**config.mk**
```make
export PLATFORM = asap7
export DESIGN_NAME = fetch_unit
export DESIGN_NICKNAME = d
export VERILOG_FILES = /design/src/rtl/fetch_pkg.sv /design/src/rtl/fetch_queue.sv /design/src/rtl/fetch_unit.sv
export SDC_FILE = /design/constraint.sdc
export NUM_CORES = 1
export LEC_CHECK = 0
export BUFFER_PORTS_ARGS = -buffer_cell BUFx2_ASAP7_75t_R
export CAP_MARGIN = 20
export CORE_MARGIN = 1
export CORE_UTILIZATION = 55
export CORNER = BC
export DETAILED_ROUTE_END_ITERATION = 8
export PLACE_DENSITY = 0.79
export SYNTH_ARGS = -nofsm -noshare
export SYNTH_HDL_FRONTEND = slang
export SYNTH_SLANG_ARGS = --single-unit
```
**constraint.sdc**
```tcl
# times in ps, capacitances in fF
create_clock -name clk -period 234 [get_ports clk]
set_input_delay 11.7 -clock clk [delete_from_list [all_inputs] [get_ports clk]]
set_output_delay 11.7 -clock clk [all_outputs]
set_load 10 [all_outputs]
```
**src/rtl/fetch_pkg.sv**
```systemverilog
// Shared types and constants for the instruction fetch unit.
package fetch_pkg;

   localparam int INST_W = 32;
   localparam logic [INST_W-1:0] NOP = 32'h00000013;

   typedef enum logic [1:0] {
      BOOT   = 2'd0,
      RUN    = 2'd1,
      HALTED = 2'd2
   } state_t;

endpackage

```
**src/rtl/fetch_queue.sv**
```systemverilog
// Two-entry {instruction, pc} queue; entry 0 is always the head.
// Flush beats push/pop; push while full is only accepted alongside a pop.
module fetch_queue
   import fetch_pkg::*;
#(
   parameter int AW = 8
) (
   input  logic              clk,
   input  logic              rst_n,
   input  logic              push,
   input  logic              pop,
   input  logic              flush,
   input  logic [INST_W-1:0] push_inst,
   input  logic [AW-1:0]     push_pc,
   output logic [INST_W-1:0] head_inst,
   output logic [AW-1:0]     head_pc,
   output logic [1:0]        count
);

   logic [INST_W-1:0] inst0, inst1;
   logic [AW-1:0]     pc0, pc1;
   logic              do_pop, do_push;

   assign do_pop    = pop && (count != 2'd0);
   assign do_push   = push && ((count != 2'd2) || do_pop);
   assign head_inst = inst0;
   assign head_pc   = pc0;

   always_ff @(posedge clk or negedge rst_n) begin
      if (!rst_n) begin
         count <= 2'd0;
         inst0 <= NOP;
         inst1 <= NOP;
         pc0   <= '0;
         pc1   <= '0;
      end else if (flush) begin
         count <= 2'd0;
      end else begin
         case ({do_push, do_pop})
            2'b10: begin
               if (count == 2'd0) begin
                  inst0 <= push_inst;
                  pc0   <= push_pc;
               end else begin
                  inst1 <= push_inst;
                  pc1   <= push_pc;
               end
               count <= count + 2'd1;
            end
            2'b01: begin
               inst0 <= inst1;
               pc0   <= pc1;
               count <= count - 2'd1;
            end
            2'b11: begin
               // Occupancy unchanged: the new word lands behind whatever survives the pop.
               if (count == 2'd1) begin
                  inst0 <= push_inst;
                  pc0   <= push_pc;
               end else begin
                  inst0 <= inst1;
                  pc0   <= pc1;
                  inst1 <= push_inst;
                  pc1   <= push_pc;
               end
            end
            default: ;
         endcase
      end
   end

endmodule

```
**src/rtl/fetch_unit.sv**
```systemverilog
// Instruction fetch: PC + BOOT/RUN/HALTED FSM feeding a 2-deep queue toward decode.
// A fetched word reaches the queue head one cycle later; fetch stalls when the queue is full and not popping.
module fetch_unit
   import fetch_pkg::*;
#(
   parameter int              NOAL     = 8,
   parameter logic [NOAL-1:0] RESET_PC = '0
) (
   input  logic              clk,
   input  logic              rst_n,
   output logic [NOAL-1:0]   imem_addr,
   input  logic [INST_W-1:0] imem_data,
   input  logic              redirect_valid,
   input  logic [NOAL-1:0]   redirect_pc,
   input  logic              halt_req,
   output logic              inst_valid,
   output logic [INST_W-1:0] inst,
   output logic [NOAL-1:0]   inst_pc,
   input  logic              inst_ready,
   output logic              halted
);

   state_t          state, state_nxt;
   logic [NOAL-1:0] pc;
   logic [1:0]      count;
   logic            pop, fetch;

   assign imem_addr  = pc;
   assign inst_valid = (count != 2'd0);
   assign pop        = inst_valid && inst_ready;

   always_ff @(posedge clk or negedge rst_n) begin
      if (!rst_n) state <= BOOT;
      else        state <= state_nxt;
   end

   always_comb begin
      state_nxt = state;
      if (redirect_valid) begin
         state_nxt = RUN;
      end else begin
         case (state)
            BOOT:    state_nxt = RUN;
            RUN:     if (halt_req) state_nxt = HALTED;
            HALTED:  state_nxt = HALTED;
            default: state_nxt = BOOT;
         endcase
      end
   end

   always_comb begin
      halted = (state == HALTED);
      fetch  = (state == RUN) && !halt_req && !redirect_valid &&
               ((count != 2'd2) || pop);
   end

   always_ff @(posedge clk or negedge rst_n) begin
      if (!rst_n)              pc <= RESET_PC;
      else if (redirect_valid) pc <= {redirect_pc[NOAL-1:2], 2'b00};
      else if (fetch)          pc <= pc + NOAL'(4);
   end

   fetch_queue #(.AW(NOAL)) u_queue (
      .clk       (clk),
      .rst_n     (rst_n),
      .push      (fetch),
      .pop       (pop),
      .flush     (redirect_valid),
      .push_inst (imem_data),
      .push_pc   (pc),
      .head_inst (inst),
      .head_pc   (inst_pc),
      .count     (count)
   );

endmodule

```
# After elaboration in Yosys (flattened, before gate mapping)
# Cells that the tools add are included.
[word_totals] regBits=92 input_bits=45 wordCells=60 out_inout_bits=50
[op_classes] n_addsub=3 n_eq_ne=11 n_mux=19 bitwise=1 reduce_logical=19
[ops] operator="$mux 32" n=4
[ops] operator="$pmux 32 s3" n=1
[ops] operator="$pmux 32 s2" n=1
[ops] operator="$mux 8" n=6
[ops] operator="$pmux 8 s3" n=1
[ops] operator="$pmux 8 s2" n=1
[ops] operator="$add 8x3->8 const B" n=1
[ops] operator="$eq 2x1->1 const B" n=3
[ops] operator="$eq 2x2->1 const B" n=3
[ops] operator="$logic_and 1x1->1" n=6
[ops] operator="$mux 2" n=3
[ops] operator="$ne 2x2->1 const B" n=3
[ops] operator="$pmux 2 s3" n=1
[ops] operator="$reduce_bool 2->1" n=3
[ops] operator="$reduce_bool 3->1" n=2
[ops] operator="$logic_not 2->1" n=2
[ops] operator="$pmux 2 s2" n=1
[ops] operator="$reduce_and 4->1" n=1
[ops] operator="$ne 3x3->1 const B" n=1
[ops] operator="$reduce_and 3->1" n=1
[ops] operator="$add 2x1->2 const B" n=1
[ops] operator="$logic_not 1->1" n=2
[ops] operator="$logic_or 1x1->1" n=2
[ops] operator="$ne 2x1->1 const B" n=1
[ops] operator="other kinds (2)" n=2

# Depth between registers and ports, before layout
# Gate-level depths: netlist of the first run.
[depth] ltp_word=8 ltp_mapped=8 mapped_depth_nobuf=5

# Modules after synthesis
# Synthesis of the first run repeated with hierarchy kept, for this count alone.
[unflattened] cells_unflattened=495 area_unflattened_um2=70.655
[by_module_without_submodules] mod="fetch_queue" seq_area_each_um2=31.085 n_inst=1 area_each_um2=63.175 cells_each=434
[by_module_without_submodules] mod="fetch_unit" seq_area_each_um2=3.033 n_inst=1 area_each_um2=7.480 cells_each=61

# Least setup slack after synthesis of the first run
# Ideal clock, no wire load.
[synth_timing] path_type="register to register" start="reg u_queue.count[1]" end="reg u_queue.inst0[0], in the netlist u_queue.head_inst[0]" required_time_ps=219.3 synth_period_minus_slack_ps=189.3 setup_ps=14.7 arrival_ps=174.5 setup_slack_ps=44.7 path_stages_with_launch=9 path_buffers=3 path_cell_list="DFFASRHQNx1 BUFx6f AND2x4 INVx4 OR4x1 BUFx6f AND2x4 BUFx12f OA31x2"
[synth_between] elab_chain_cells=8 word_cells_on_any_way=18 classes_between="6 x eq/ne; 2 x mux; 10 x reduce/logical"
[synth_rtl] element="start, declared" line_no="fetch_queue.sv:17" rtl="output logic [1:0] count"
[synth_rtl] element="start signal, assigned" line_no="fetch_queue.sv:48" rtl="count <= count + 2'd1;"
[synth_rtl] element="start signal, assigned" line_no="fetch_queue.sv:53" rtl="count <= count - 2'd1;"
[synth_rtl] element="$reduce_bool 2->1 *" line_no="fetch_unit.sv:29" rtl="assign inst_valid = (count != 2'd0);"
[synth_rtl] element="via inst_valid" line_no="fetch_unit.sv:16" rtl="output logic inst_valid,"
[synth_rtl] element="$logic_and 1x1->1" line_no="fetch_unit.sv:30" rtl="assign pop = inst_valid && inst_ready;"
[synth_rtl] element="$logic_or 1x1->1 or $logic_and 1x1->1 (tied branches)" line_no="fetch_unit.sv:54, fetch_queue.sv:24"
[synth_rtl] element="$logic_and 1x1->1 or $logic_or 1x1->1 (tied branches)" line_no="fetch_unit.sv:53, fetch_queue.sv:25"
[synth_rtl] element="$logic_and 1x1->1" line_no="fetch_queue.sv:25" rtl="assign do_push = push && ((count != 2'd2) || do_pop);"
[synth_rtl] element="$eq 2x2->1 or $eq 2x1->1 (tied branches)" line_no="fetch_queue.sv:39" rtl="case ({do_push, do_pop})"
[synth_rtl] element="$ne 2x1->1 (no line) or $reduce_bool 3->1 (tied branches)"
[synth_rtl] element="$reduce_and 3->1 (no line)"
[synth_rtl] element="end signal, assigned" line_no="fetch_queue.sv:42" rtl="inst0 <= push_inst;"
[synth_rtl] element="end signal, assigned" line_no="fetch_queue.sv:51" rtl="inst0 <= inst1;"
[synth_rtl] element="end signal, assigned" line_no="fetch_queue.sv:58" rtl="inst0 <= push_inst;"
[synth_rtl] element="end, declared" line_no="fetch_queue.sv:20" rtl="logic [INST_W-1:0] inst0, inst1;"
# The timed path passes the listed nets; every way through them passes the cells marked *.
# A chain may end at the register's enable or synchronous reset.

# Worst setup path in the final report of the first run
[layout_timing] start="reg u_queue.count[0]" end="reg u_queue.inst0[24], in the netlist u_queue.head_inst[24]"
[layout_between] elab_chain_cells=8 word_cells_on_any_way=18 classes_between="6 x eq/ne; 2 x mux; 10 x reduce/logical"
[layout_rtl] element="$reduce_bool 2->1" line_no="fetch_queue.sv:24, fetch_unit.sv:29"
[layout_rtl] element="$logic_and 1x1->1" line_no="fetch_unit.sv:30"
[layout_rtl] element="$logic_or 1x1->1 or $logic_and 1x1->1 (tied branches)" line_no="fetch_unit.sv:54, fetch_queue.sv:24"
[layout_rtl] element="$logic_and 1x1->1 or $logic_or 1x1->1 (tied branches)" line_no="fetch_unit.sv:53, fetch_queue.sv:25"
[layout_rtl] element="$logic_and 1x1->1" line_no="fetch_queue.sv:25"
[layout_rtl] element="$eq 2x2->1 or $eq 2x1->1 (tied branches)" line_no="fetch_queue.sv:39"
[layout_rtl] element="$ne 2x1->1 (no line) or $reduce_bool 3->1 (tied branches)"
[layout_rtl] element="$reduce_and 3->1 (no line)"
# Parallel ways exist; a longest one is shown, timed or not.

==> summary.md, run 1 <==
| Metric | Value |
|---|---|
| Status | `finished, final reports clean` |
| First-pass GRT wire length | `2830 microns` |
| CTS Sinks | `86` |
| Syn Std Cell Area | `about 80 sq um` |
| Clock skew | `2.71 ps` |
| DP Worst Slack | `~14 ps` |
| Share of cells above drive strength 1 | `49.5%` |
| Post-detail-place hpwl | `1200 microns` |
| Final ANT Viol Nets | `0` |
| Largest net degree at the start of global routing | `40` |
| Leakage | `0.0472 uW` |
| GRT Resource Usage Total | `11.1%` |
| Setup TNS | `0 ps` |
| Area growth from synthesis to layout | `20.1%` |
| WS Path Type | `reg2reg` |
| Slew @ Worst Pin | `81.9 ps` |
| Worst-Skew Late Latency | `48 ps` |
| CTS Buf Count | `9` |
| CP dominant cell by count | `AND2x4` |
| Crit share post-route | `98.5%` |
| Drc violations | `0` |
| Inst Count DP | `791` |
| Post_cts resized | `0` |
| Cell Chain, Critical Path | `AND2x4 > INVx4 > OR4x1 > AND2x4 > OA31x2` |
| CP endpoint kind | `flip-flop` |
| Crit path DAT | `265 ps` |
| Maximum clock insertion buffer count | `2` |
| Initial cell density of the core | `between 50 and 60%` |
| Crit Path Max Fanout | `32` |
| Total of max-cap violations | `0` |
| CTS tree | `built` |
| Worst vdd ir | `5050 uV` |
| Synth area leaders | `DFFASRHQNx1, OA21x2, OA31x2` |
| Final hold vios | `0` |
| CP delay by family, top | `simple AND/OR/NAND/NOR gates` |
| I/O Buffers | `88` |
| Syn_area_per_cell | `0.144 sq um` |
| Core area | `143 sq um` |
| DRT Pass-1 Iters | `3` |
| Slew HR | `74.4%` |
| Hold crit path type | `in2async` |
| Pwr Density | `between 20000 and 25000 nW/um^2` |
| Die width | `14.1 microns` |
| Tot Pwr | `between 2000 and 2500 uW` |
| Final worst setup slack | `3.54 ps` |
| CTS Root Buffer Type | `BUFx4` |
| Post-Syn Instances | `557` |
| Setup violators final | `0` |
| Number of global-route vias before repair | `5847` |
| Yosys warning count | `1` |
| Seq/Total Area, Yosys | `around 40%` |
| Fin nets | `816` |
| Minimum clock period | `230 ps` |
| RSZ-0062 raised after global routing | `no` |
| Final Core Density | `67.4%` |
| # H-tree levels | `3` |
| F_max | `4340 MHz` |
| Startpoint type of the worst setup path | `flip-flop` |
| Yosys reg bits | `86` |
| Post-Route WL | `approximately 1800 microns` |
| Critical-path top delay cell | `DFFASRHQNx1` |
| RePlAce Congestion | `~0.55` |
| Req. time, crit path | `268 ps` |
| Top cell type's share of synthesized area | `40.6%` |
| Std cell rows | `44` |
| Clock-pin slew on the worst setup and hold paths | `19 ps` |
| Bufs and invs on worst path | `1` |
| DIE HEIGHT | `14.1 microns` |
| Drt wl/cell | `2.05 microns` |
| Via count | `6226` |
| Netlist cell types | `35` |
| CP peak stage delay | `65 ps` |
| # diodes | `0` |
| Vias per cell | `7.21` |
| Max-slew violations | `0` |
| Boundary Pins | `95` |
| Largest area contributor in the netlist | `DFFASRHQNx1` |
| GRT Residual Overflow | `0` |
| Post-Layout Cell Count | `863` |
| Total die area | `198 sq um` |
| DR iter-0 viols | `175` |
-- cells by family after synthesis --
family | count (synthesis) | share of synthesized area [%]
buf+inv | 145 | 11.5
xor+xnor | 1 | 0.200
flops | 86 | 40.6
other cells | 2 | 0.109
simple gates | 113 | 12.8
compound gates | 210 | 34.8
-- layer usage --
| metal | wire length, microns | GRT usage [%] |
|---|---|---|
| M4 | 249 | 3.24 |
| M5 | 56 | 3.40 |
| M2 | 559 | 24.0 |
| M3 | 903 | 23.6 |
| M7 | 0 | 0 |
| M6 | 0 | 0 |
-- path summary, 6_finish.rpt --
| path | depth (start not counted) | startpoint | slack (ps) | end |
|---|---|---|---|---|
| max in group asynchronous | 5 | rst_n | 176 | u_queue.head_inst[2] |
| worst max register to register | 5 | u_queue.count[0] | 4 | u_queue.head_inst[24] |
| worst max-delay path | 5 | u_queue.count[0] | 4 | u_queue.head_inst[24] |
| worst min register to register | 1 | imem_addr[3] | 45 | u_queue.pc1[3] |
| min in group clk | 4 | imem_data[16] | 3 | u_queue.inst1[16] |
| worst min-delay path | 4 | rst_n | 2 | u_queue.head_inst[1] |
-- power by group --
part	switching (uW)	internal, uW
combinational	621	415
clock	188	179
sequential	61.9	745
-- cells in the mapped netlist --
library cell,number
TIELOx1,1
NAND2x1,11
OR2x2,2
OA31x2,34
BUFx6f,6
OA21x2,103
OA221x2,2
INVx1,85
AND4x1,2
OAI22x1,1
OR3x2,1
NAND2x2,1
AO31x2,10
NOR2x1,4
OR3x1,70
BUFx4f,1
AOI211x1,1
AND2x2,5
XNOR2x2,1
AO21x1,11
AND5x1,1
BUFx12f,3
AND3x1,10
AOI221x1,2
AND2x4,2
BUFx3,5
OR4x1,3
AOI21x1,7
TIEHIx1,1
OA211x2,33
AO221x1,6
NAND3x1,1
DFFASRHQNx1,86
INVx4,1
BUFx2,44
-- area by class of cell --
type / instances / area [sq um]
Sequential cell: 86 / 32.6
Inverter: 86 / 3.81
Clock buffer: 13 / 1.63
Tap cell: 88 / 2.57
Fill cell: 737 / 46.6
Tie cell: 90 / 3.94
Timing Repair Buffer: 174 / 13.3
Multi-Input combinational cell: 324 / 38.4
Clock inverter: 2 / 0.160
-- flip-flops by register name, indices dropped and copies added (netlist names) --
name	count
u_queue.inst1	32
u_queue.head_pc	6
u_queue.pc1	6
state	2
imem_addr	6
u_queue.head_inst	32
u_queue.count	2
-- cells in the final DEF, fill, tap and decap left out, drive strengths merged, types with 6 or more instances in the layout --
cell / Yosys / layout
OA211: 33 / 33
AOI21: 7 / 7
AND2: 7 / 7
OA31: 34 / 34
AND3: 10 / 10
TIEHI: 1 / 86
AO221: 6 / 6
DFFASRHQN: 86 / 86
OR3: 71 / 71
OA21: 103 / 103
AO21: 11 / 11
INV: 86 / 88
AO31: 10 / 10
NAND2: 12 / 12
BUF: 59 / 187
-- through the flow --
step	hold WS (ps)	cell area, sq um
after floorplan	-14.1	84.2
after global placement	24.9	90.5
after detailed placement	24.4	90.5
after CTS	0.174	96.2
after global routing	0.0246	96.4
final	2.29	96.4
-- worst register-to-register path, stage by stage, from the launching register on --
cell         delay [ps]
DFFASRHQNx1          65
AND2x4               26
INVx4                 6
OR4x1                30
AND2x4               37
OA31x2               53
-- what timing repair did --
item | CTS | global route
setup buffers | 0 | 0
hold endpoints to repair | 101 | 3
hold buffers | 54 | 3
Power figures use the tool's default switching activity.
==> run 2: changes to the inputs <==
==> constraint.sdc (replaced) <==
# times in ps, capacitances in fF
create_clock -name clk -period 234 [get_ports clk]
set_input_delay 70.2 -clock clk [delete_from_list [all_inputs] [get_ports clk]]
set_output_delay 70.2 -clock clk [all_outputs]
set_load 10 [all_outputs]
==> run 2 against run 1 <==
Sequential power is essentially flat. Wire length shrank 1.4%. Flip-flop and latch count is the same. Power grew 1.4%. Worst setup slack gained 2.1 ps. First-iteration DRC count grew 27%. Register-to-register slack gained 26 ps.
==> summary.md, run 2 (synthesis gave the netlist of run 1 again) <==
| Metric | Value |
|---|---|
| DP Worst Slack | `4.41 ps` |
| WS Path Type | `reg2out` |
| Setup violators final | `0` |
| Hold crit path type | `in2reg` |
| Sw frac | `between 30% and 40%` |
| Slew HR | `between 60% and 70%` |
| Leakage | `approximately 0.046 uW` |
| Pwr Density | `24000 nW/um^2` |
| Drt wl/cell | `2.14 microns` |
| GRT Residual Overflow | `0` |
| Crit path DAT | `158 ps` |
| Die width | `14.1 microns` |
| Internal | `~1400 uW` |
| CTS Sinks | `86` |
| Crit Path Max Fanout | `7` |
| DR iter-0 viols | `roughly 220` |
| GRT Resource Usage Total | `10.9%` |
| First-pass GRT wire length | `2740 microns` |
| Total die area | `198 sq um` |
| Switch Pwr | `between 800 and 900 uW` |
| CTS tree | `built` |
| Critical-path top delay cell | `DFFASRHQNx1` |
| Post-Layout Cell Count | `814` |
| Fin nets | `766` |
| Fin area | `93.4 sq um` |
| Cell Chain, Critical Path | `INVx2 > AND2x2 > BUFx2` |
| Final worst setup slack | `5.61 ps` |
| Minimum clock period | `about 230 ps` |
| Worst-Skew Late Latency | `48 ps` |
| Via count | `around 6000` |
| Logic pwr share | `45.6%` |
| # H-tree levels | `3` |
| Boundary Pins | `95` |
| Max-slew violations | `0` |
| Final hold vios | `0` |
| Core area | `143 sq um` |
| Post-detail-place hpwl | `1200 microns` |
| Clock share of power | `between 10% and 20%` |
| Commonest non-fill, non-tap cell in the layout | `OA21x2` |
| I/O Buffers | `88` |
| CTS Root Buffer Type | `BUFx4` |
| Slew @ Worst Pin | `between 100 and 150 ps` |
| CP peak stage delay | `48 ps` |
| CTS Buf Count | `9` |
| DRT Pass-1 Iters | `4` |
| F_max | `4380 MHz` |
| # diodes | `0` |
| Maximum clock insertion buffer count | `2` |
| Req. time, crit path | `164 ps` |
| Area growth from synthesis to layout | `16.3%` |
| Total of max-cap violations | `0` |
| Status | `finished, final reports clean` |
| Flop pwr share | `36.0%` |
| Crit share post-route | `97.6%` |
| Number of global-route vias before repair | `5654` |
| Share of cells above drive strength 1 | `46.3%` |
| CP delay by family, top | `flip-flops` |
| Most frequent cells in the layout | `OA21x2, BUFx2, DFFASRHQNx1, TIEHIx1, INVx1` |
| Initial cell density of the core | `56.1%` |
| Largest net degree at the start of global routing | `57` |
| Setup TNS | `0 ps` |
| DIE HEIGHT | `around 14 microns` |
| Placed instance area | `90.9 sq um` |
| CP endpoint kind | `output pin` |
| Clock-pin slew on the worst setup and hold paths | `19 ps` |
| RSZ-0062 raised after global routing | `no` |
| Drc violations | `0` |
| Bufs and invs on worst path | `2` |
| Inst Count DP | `794` |
| Startpoint type of the worst setup path | `flip-flop` |
| Post-Route WL | `1740 microns` |
| Vias per cell | `7.45` |
| RePlAce Congestion | `0.558` |
| Final ANT Viol Nets | `0` |
| Clock skew | `approximately 2.6 ps` |
| Std cell rows | `44` |
| Worst vdd ir | `5430 uV` |
## run 2: final timing paths
| check | startpoint | to | slack (ps) | cells past startpoint |
|---|---|---|---|---|
| max | state[1] | halted | 6 | 3 |
| min | redirect_pc[5] | imem_addr[5] | 32 | 3 |
| max reg2reg | state[0] | u_queue.head_inst[25] | 30 | 5 |
| min reg2reg | imem_addr[3] | u_queue.pc1[3] | 45 | 1 |
| max in group asynchronous | rst_n | u_queue.inst1[4] | 145 | 2 |
| min in group asynchronous | rst_n | u_queue.head_inst[15] | 35 | 2 |
## run 2: per-layer routing
layer	track usage, %	vias to the layer above	routed length, microns
M2	24.1	3327	561
M7	0	-	0
M5	3.38	0	56
M6	0	0	0
M3	23.0	503	897
M4	2.55	69	228
M1	-	2169	-
## run 2: area by class of cell
type	instances	area, sq um
Clock buffer	15	2.04
Clock inverter	1	0.0729
Fill cell	708	49.7
Inverter	86	3.82
Multi-Input combinational cell	324	38.4
Sequential cell	86	32.6
Tap cell	88	2.57
Tie cell	90	3.94
Timing Repair Buffer	124	9.97
## run 2: power groups by stage
stage	clock network (uW)	registers [uW]	logic, uW
global placement	0	820	1000
floorplan	0	814	851
finish	413	805	1020
CTS	415	806	1020
global route	431	812	1050
detailed placement	0	823	1010
## run 2: timing repair
item	CTS	global route
setup buffers	3	1
endpoints found under the setup margin	2	1
hold buffers	0	0
hold endpoints to repair	0	0
resized for setup	1	0
## run 2: through the flow
stage / power (uW) / util (%) / hold slack, ps
after floorplan: 1660 / - / 42.6
after global placement: 1820 / 63.6 / 45.5
after detailed placement: 1840 / 63.6 / 46.2
after CTS: 2240 / 65.2 / 30.4
after global routing: 2300 / 65.3 / 29.4
final: 2240 / 65.3 / 31.9
## run 2: worst min-delay path: cells and delay by family
family	cells	cell delay [ps]
AO/OA/AOI/OAI	1	6
buffers and inverters	2	17
==> run 3: changes to the inputs <==
- ABC_AREA: unset -> 1
- PLACE_DENSITY: 0.79 -> 0.8
- SKIP_LAST_GASP: unset -> 1
==> run 3 against run 2 <==
Clock skew up 0.74 ps. Clock power down 2%. Critical path type is now reg2reg. Combinational power up 70%. Utilization up 3.1 points. Power up 44%. Non-clock buffer count down 13. Critical path depth up 5. Critical endpoint is now u_queue.inst1[18]. Worst setup slack worse by 1.8 ps.
==> summary.md, run 3 <==
| Metric | Value |
|---|---|
| Commonest non-fill, non-tap cell in the layout | `NAND2x1` |
| Largest family of logic cells by synthesized area | `simple AND/OR/NAND/NOR gates` |
| GRT Residual Overflow | `0` |
| Std cell rows | `just over 40` |
| Setup violators final | `0` |
| Hold crit path type | `in2reg` |
| I/O Buffers | `88` |
| Worst-Skew Late Latency | `between 40 and 50 ps` |
| Placed instance area | `83.3 sq um` |
| Total of max-cap violations | `0` |
| Cell count of the worst reg-to-reg path | `8` |
| Top cell type's share of synthesized area | `about 46%` |
| Die width | `approximately 13 microns` |
| Worst vdd ir | `about 10000 uV` |
| Hold Path Depth | `3` |
| Leakage | `0.0411 uW` |
| CTS Buf Count | `9` |
| Tot Pwr | `approximately 3200 uW` |
| Clock-pin slew on the worst setup and hold paths | `20 ps` |
| CTS Root Buffer Type | `BUFx4` |
| Critical-path top delay cell | `DFFASRHQNx1` |
| Syn_area_per_cell | `around 0.14 sq um` |
| WS Path Type | `reg2reg` |
| Slew @ Worst Pin | `95.5 ps` |
| Crit share post-route | `98.4%` |
| First-pass GRT wire length | `about 2200 microns` |
| Crit Path Max Fanout | `42` |
| Maximum clock insertion buffer count | `2` |
| Inst Count DP | `750` |
| Initial cell density of the core | `56.7%` |
| Status | `finished, final reports clean` |
| Drc violations | `0` |
| Seq/Total Area, Yosys | `45.8%` |
| Synthesized-area fraction occupied by adder cells | `0%` |
| Final hold vios | `0` |
| Post-synthesis simple-gate area fraction | `24.4%` |
| CTS tree | `built` |
| DRT Pass-1 Iters | `3` |
| Reg2Reg Capture Point | `u_queue.inst1[18]` |
| Final ANT Viol Nets | `0` |
| Via count | `4875` |
| XOR/XNOR Fraction of Synth Area | `0.225%` |
| Reg2reg setup slack | `4 ps` |
| Post-Layout Cell Count | `771` |
| GRT Resource Usage Total | `9.28%` |
| Bufs and invs on worst path | `3` |
| Fin area | `85.8 sq um` |
| Setup TNS | `0 ps` |
| Max-slew violations | `0` |
| Most frequent cells in the layout | `NAND2x1, BUFx2, DFFASRHQNx1, TIEHIx1, OAI21x1` |
| CP peak stage delay | `53 ps` |
| Synth area leaders | `DFFASRHQNx1, NAND2x1, OAI21x1` |
| Startpoint type of the worst setup path | `flip-flop` |
| F_max | `4340 MHz` |
| RSZ-0062 raised after global routing | `no` |
| Minimum clock period | `roughly 230 ps` |
| FFs w/ async S/R, synth | `100%` |
| Number of global-route vias before repair | `4597` |
| DR iter-0 viols | `40` |
| Total die area | `179 sq um` |
| Yosys reg bits | `86` |
| DIE HEIGHT | `13.4 microns` |
| Reg2reg start | `u_queue.count[0]` |
| Compound-Gate Fraction of Synth Area | `~22%` |
| Fill count | `654` |
| Vias per cell | `6.32` |
| CTS Sinks | `86` |
| RePlAce Congestion | `roughly 0.53` |
| Pwr Density | `~38000 nW/um^2` |
| Yosys warning count | `1` |
| Req. time, crit path | `268 ps` |
| Crit path DAT | `264 ps` |
| Fin nets | `around 730` |
| # H-tree levels | `3` |
| WHS | `33.7 ps` |
| Largest area contributor in the netlist | `DFFASRHQNx1` |
| Slew HR | `70.2%` |
| Core area | `126 sq um` |
| Most common cell in the synthesized netlist | `NAND2x1` |
| Dominant synthesized flop cell | `DFFASRHQNx1` |
| CP endpoint kind | `flip-flop` |
| Drt wl/cell | `1.67 microns` |
| Share of cells above drive strength 1 | `between 20% and 30%` |
| Synth top cells by count | `NAND2x1, DFFASRHQNx1, OAI21x1` |
| # diodes | `0` |
| Area growth from synthesis to layout | `20.5%` |
| Post-Syn Instances | `509` |
| Cell Chain, Critical Path | `BUFx3 > INVx1 > NOR3x1 > NOR2x2 > NAND2x2 > BUFx6f > NAND2x1 > OA21x2` |
| Clock skew | `3.34 ps` |
| CP delay by family, top | `simple AND/OR/NAND/NOR gates` |
| Boundary Pins | `95` |
| Syn Std Cell Area | `just over 70 sq um` |
| Post-detail-place hpwl | `909 microns` |
| Hold endpoint | `imem_addr[6]` |
| Largest net degree at the start of global routing | `slightly below 60` |
| Hold Crit Start | `redirect_pc[6]` |
| Post-Route WL | `1290 microns` |
| Netlist cell types | `23` |
run 3: area by class of cell:
class                      count  area, sq um  share of cell area [%]
inverter                      55         2.42                    2.82
multi-input combinational    331         33.1                    38.6
tie                           90         3.94                    4.59
tap                           82         2.39                    2.79
clock inverter                 1       0.0875                   0.102
timing repair buffer         111         9.24                    10.8
sequential                    86         32.6                    38.0
clock buffer                  15         1.98                    2.31
run 3: worst min-delay path, delay by kind of cell:
kind            cells  cell delay (ps)
compound gates      1                8
buf+inv             1               11
simple gates        1                7
run 3: how the worst max path moves through the flow:
stage	start	to	slack, ps	cells after the start
after CTS	imem_addr[2]	imem_addr[2]	2	2
after global placement	redirect_valid	u_queue.inst1[10]	2	7
after floorplan	u_queue.count[0]	u_queue.head_pc[6]	25	7
final	u_queue.count[0]	u_queue.inst1[18]	4	8
after global routing	imem_addr[3]	imem_addr[3]	3	2
after detailed placement	redirect_valid	u_queue.inst1[23]	-0.8	7
run 3: what timing repair did:
| action | CTS | global route |
|---|---|---|
| gates resized for setup | 0 | 0 |
| setup buffers | 3 | 2 |
| setup endpoints to repair | 1 | 1 |
| hold buffers | 0 | 0 |
run 3: logic make-up after synthesis:
group           after synthesis
simple gates                191
compound gates              139
buf+inv                      90
flops                        86
other cells                   2
xor+xnor                      1
run 3: metal layers:
layer | up-vias | wire, microns | GRT usage (%)
M1 | 1847 | - | -
M4 | 57 | 139 | 3.08
M6 | 0 | 0 | 0
M5 | 0 | 58 | 3.73
M2 | 2688 | 470 | 21.2
M3 | 283 | 617 | 17.9
M7 | - | 0 | 0
run 3: report_power, final:
| part | switching (uW) | internal (uW) | total, uW |
|---|---|---|---|
| sequential | 160 | 935 | 1090 |
| clock | 190 | 215 | 404 |
| combinational | 1160 | 570 | 1730 |
run 3: metrics by stage:
stage | setup slack [ps] | utilization (%)
6_report | 3.80 | 68.3
5_1_grt | 2.57 | 68.3
4_1_cts | 2.06 | 68.2
3_5_place_dp | -0.804 | 66.3
3_3_place_gp | 1.73 | 66.3
2_1_floorplan | 25.2 | -
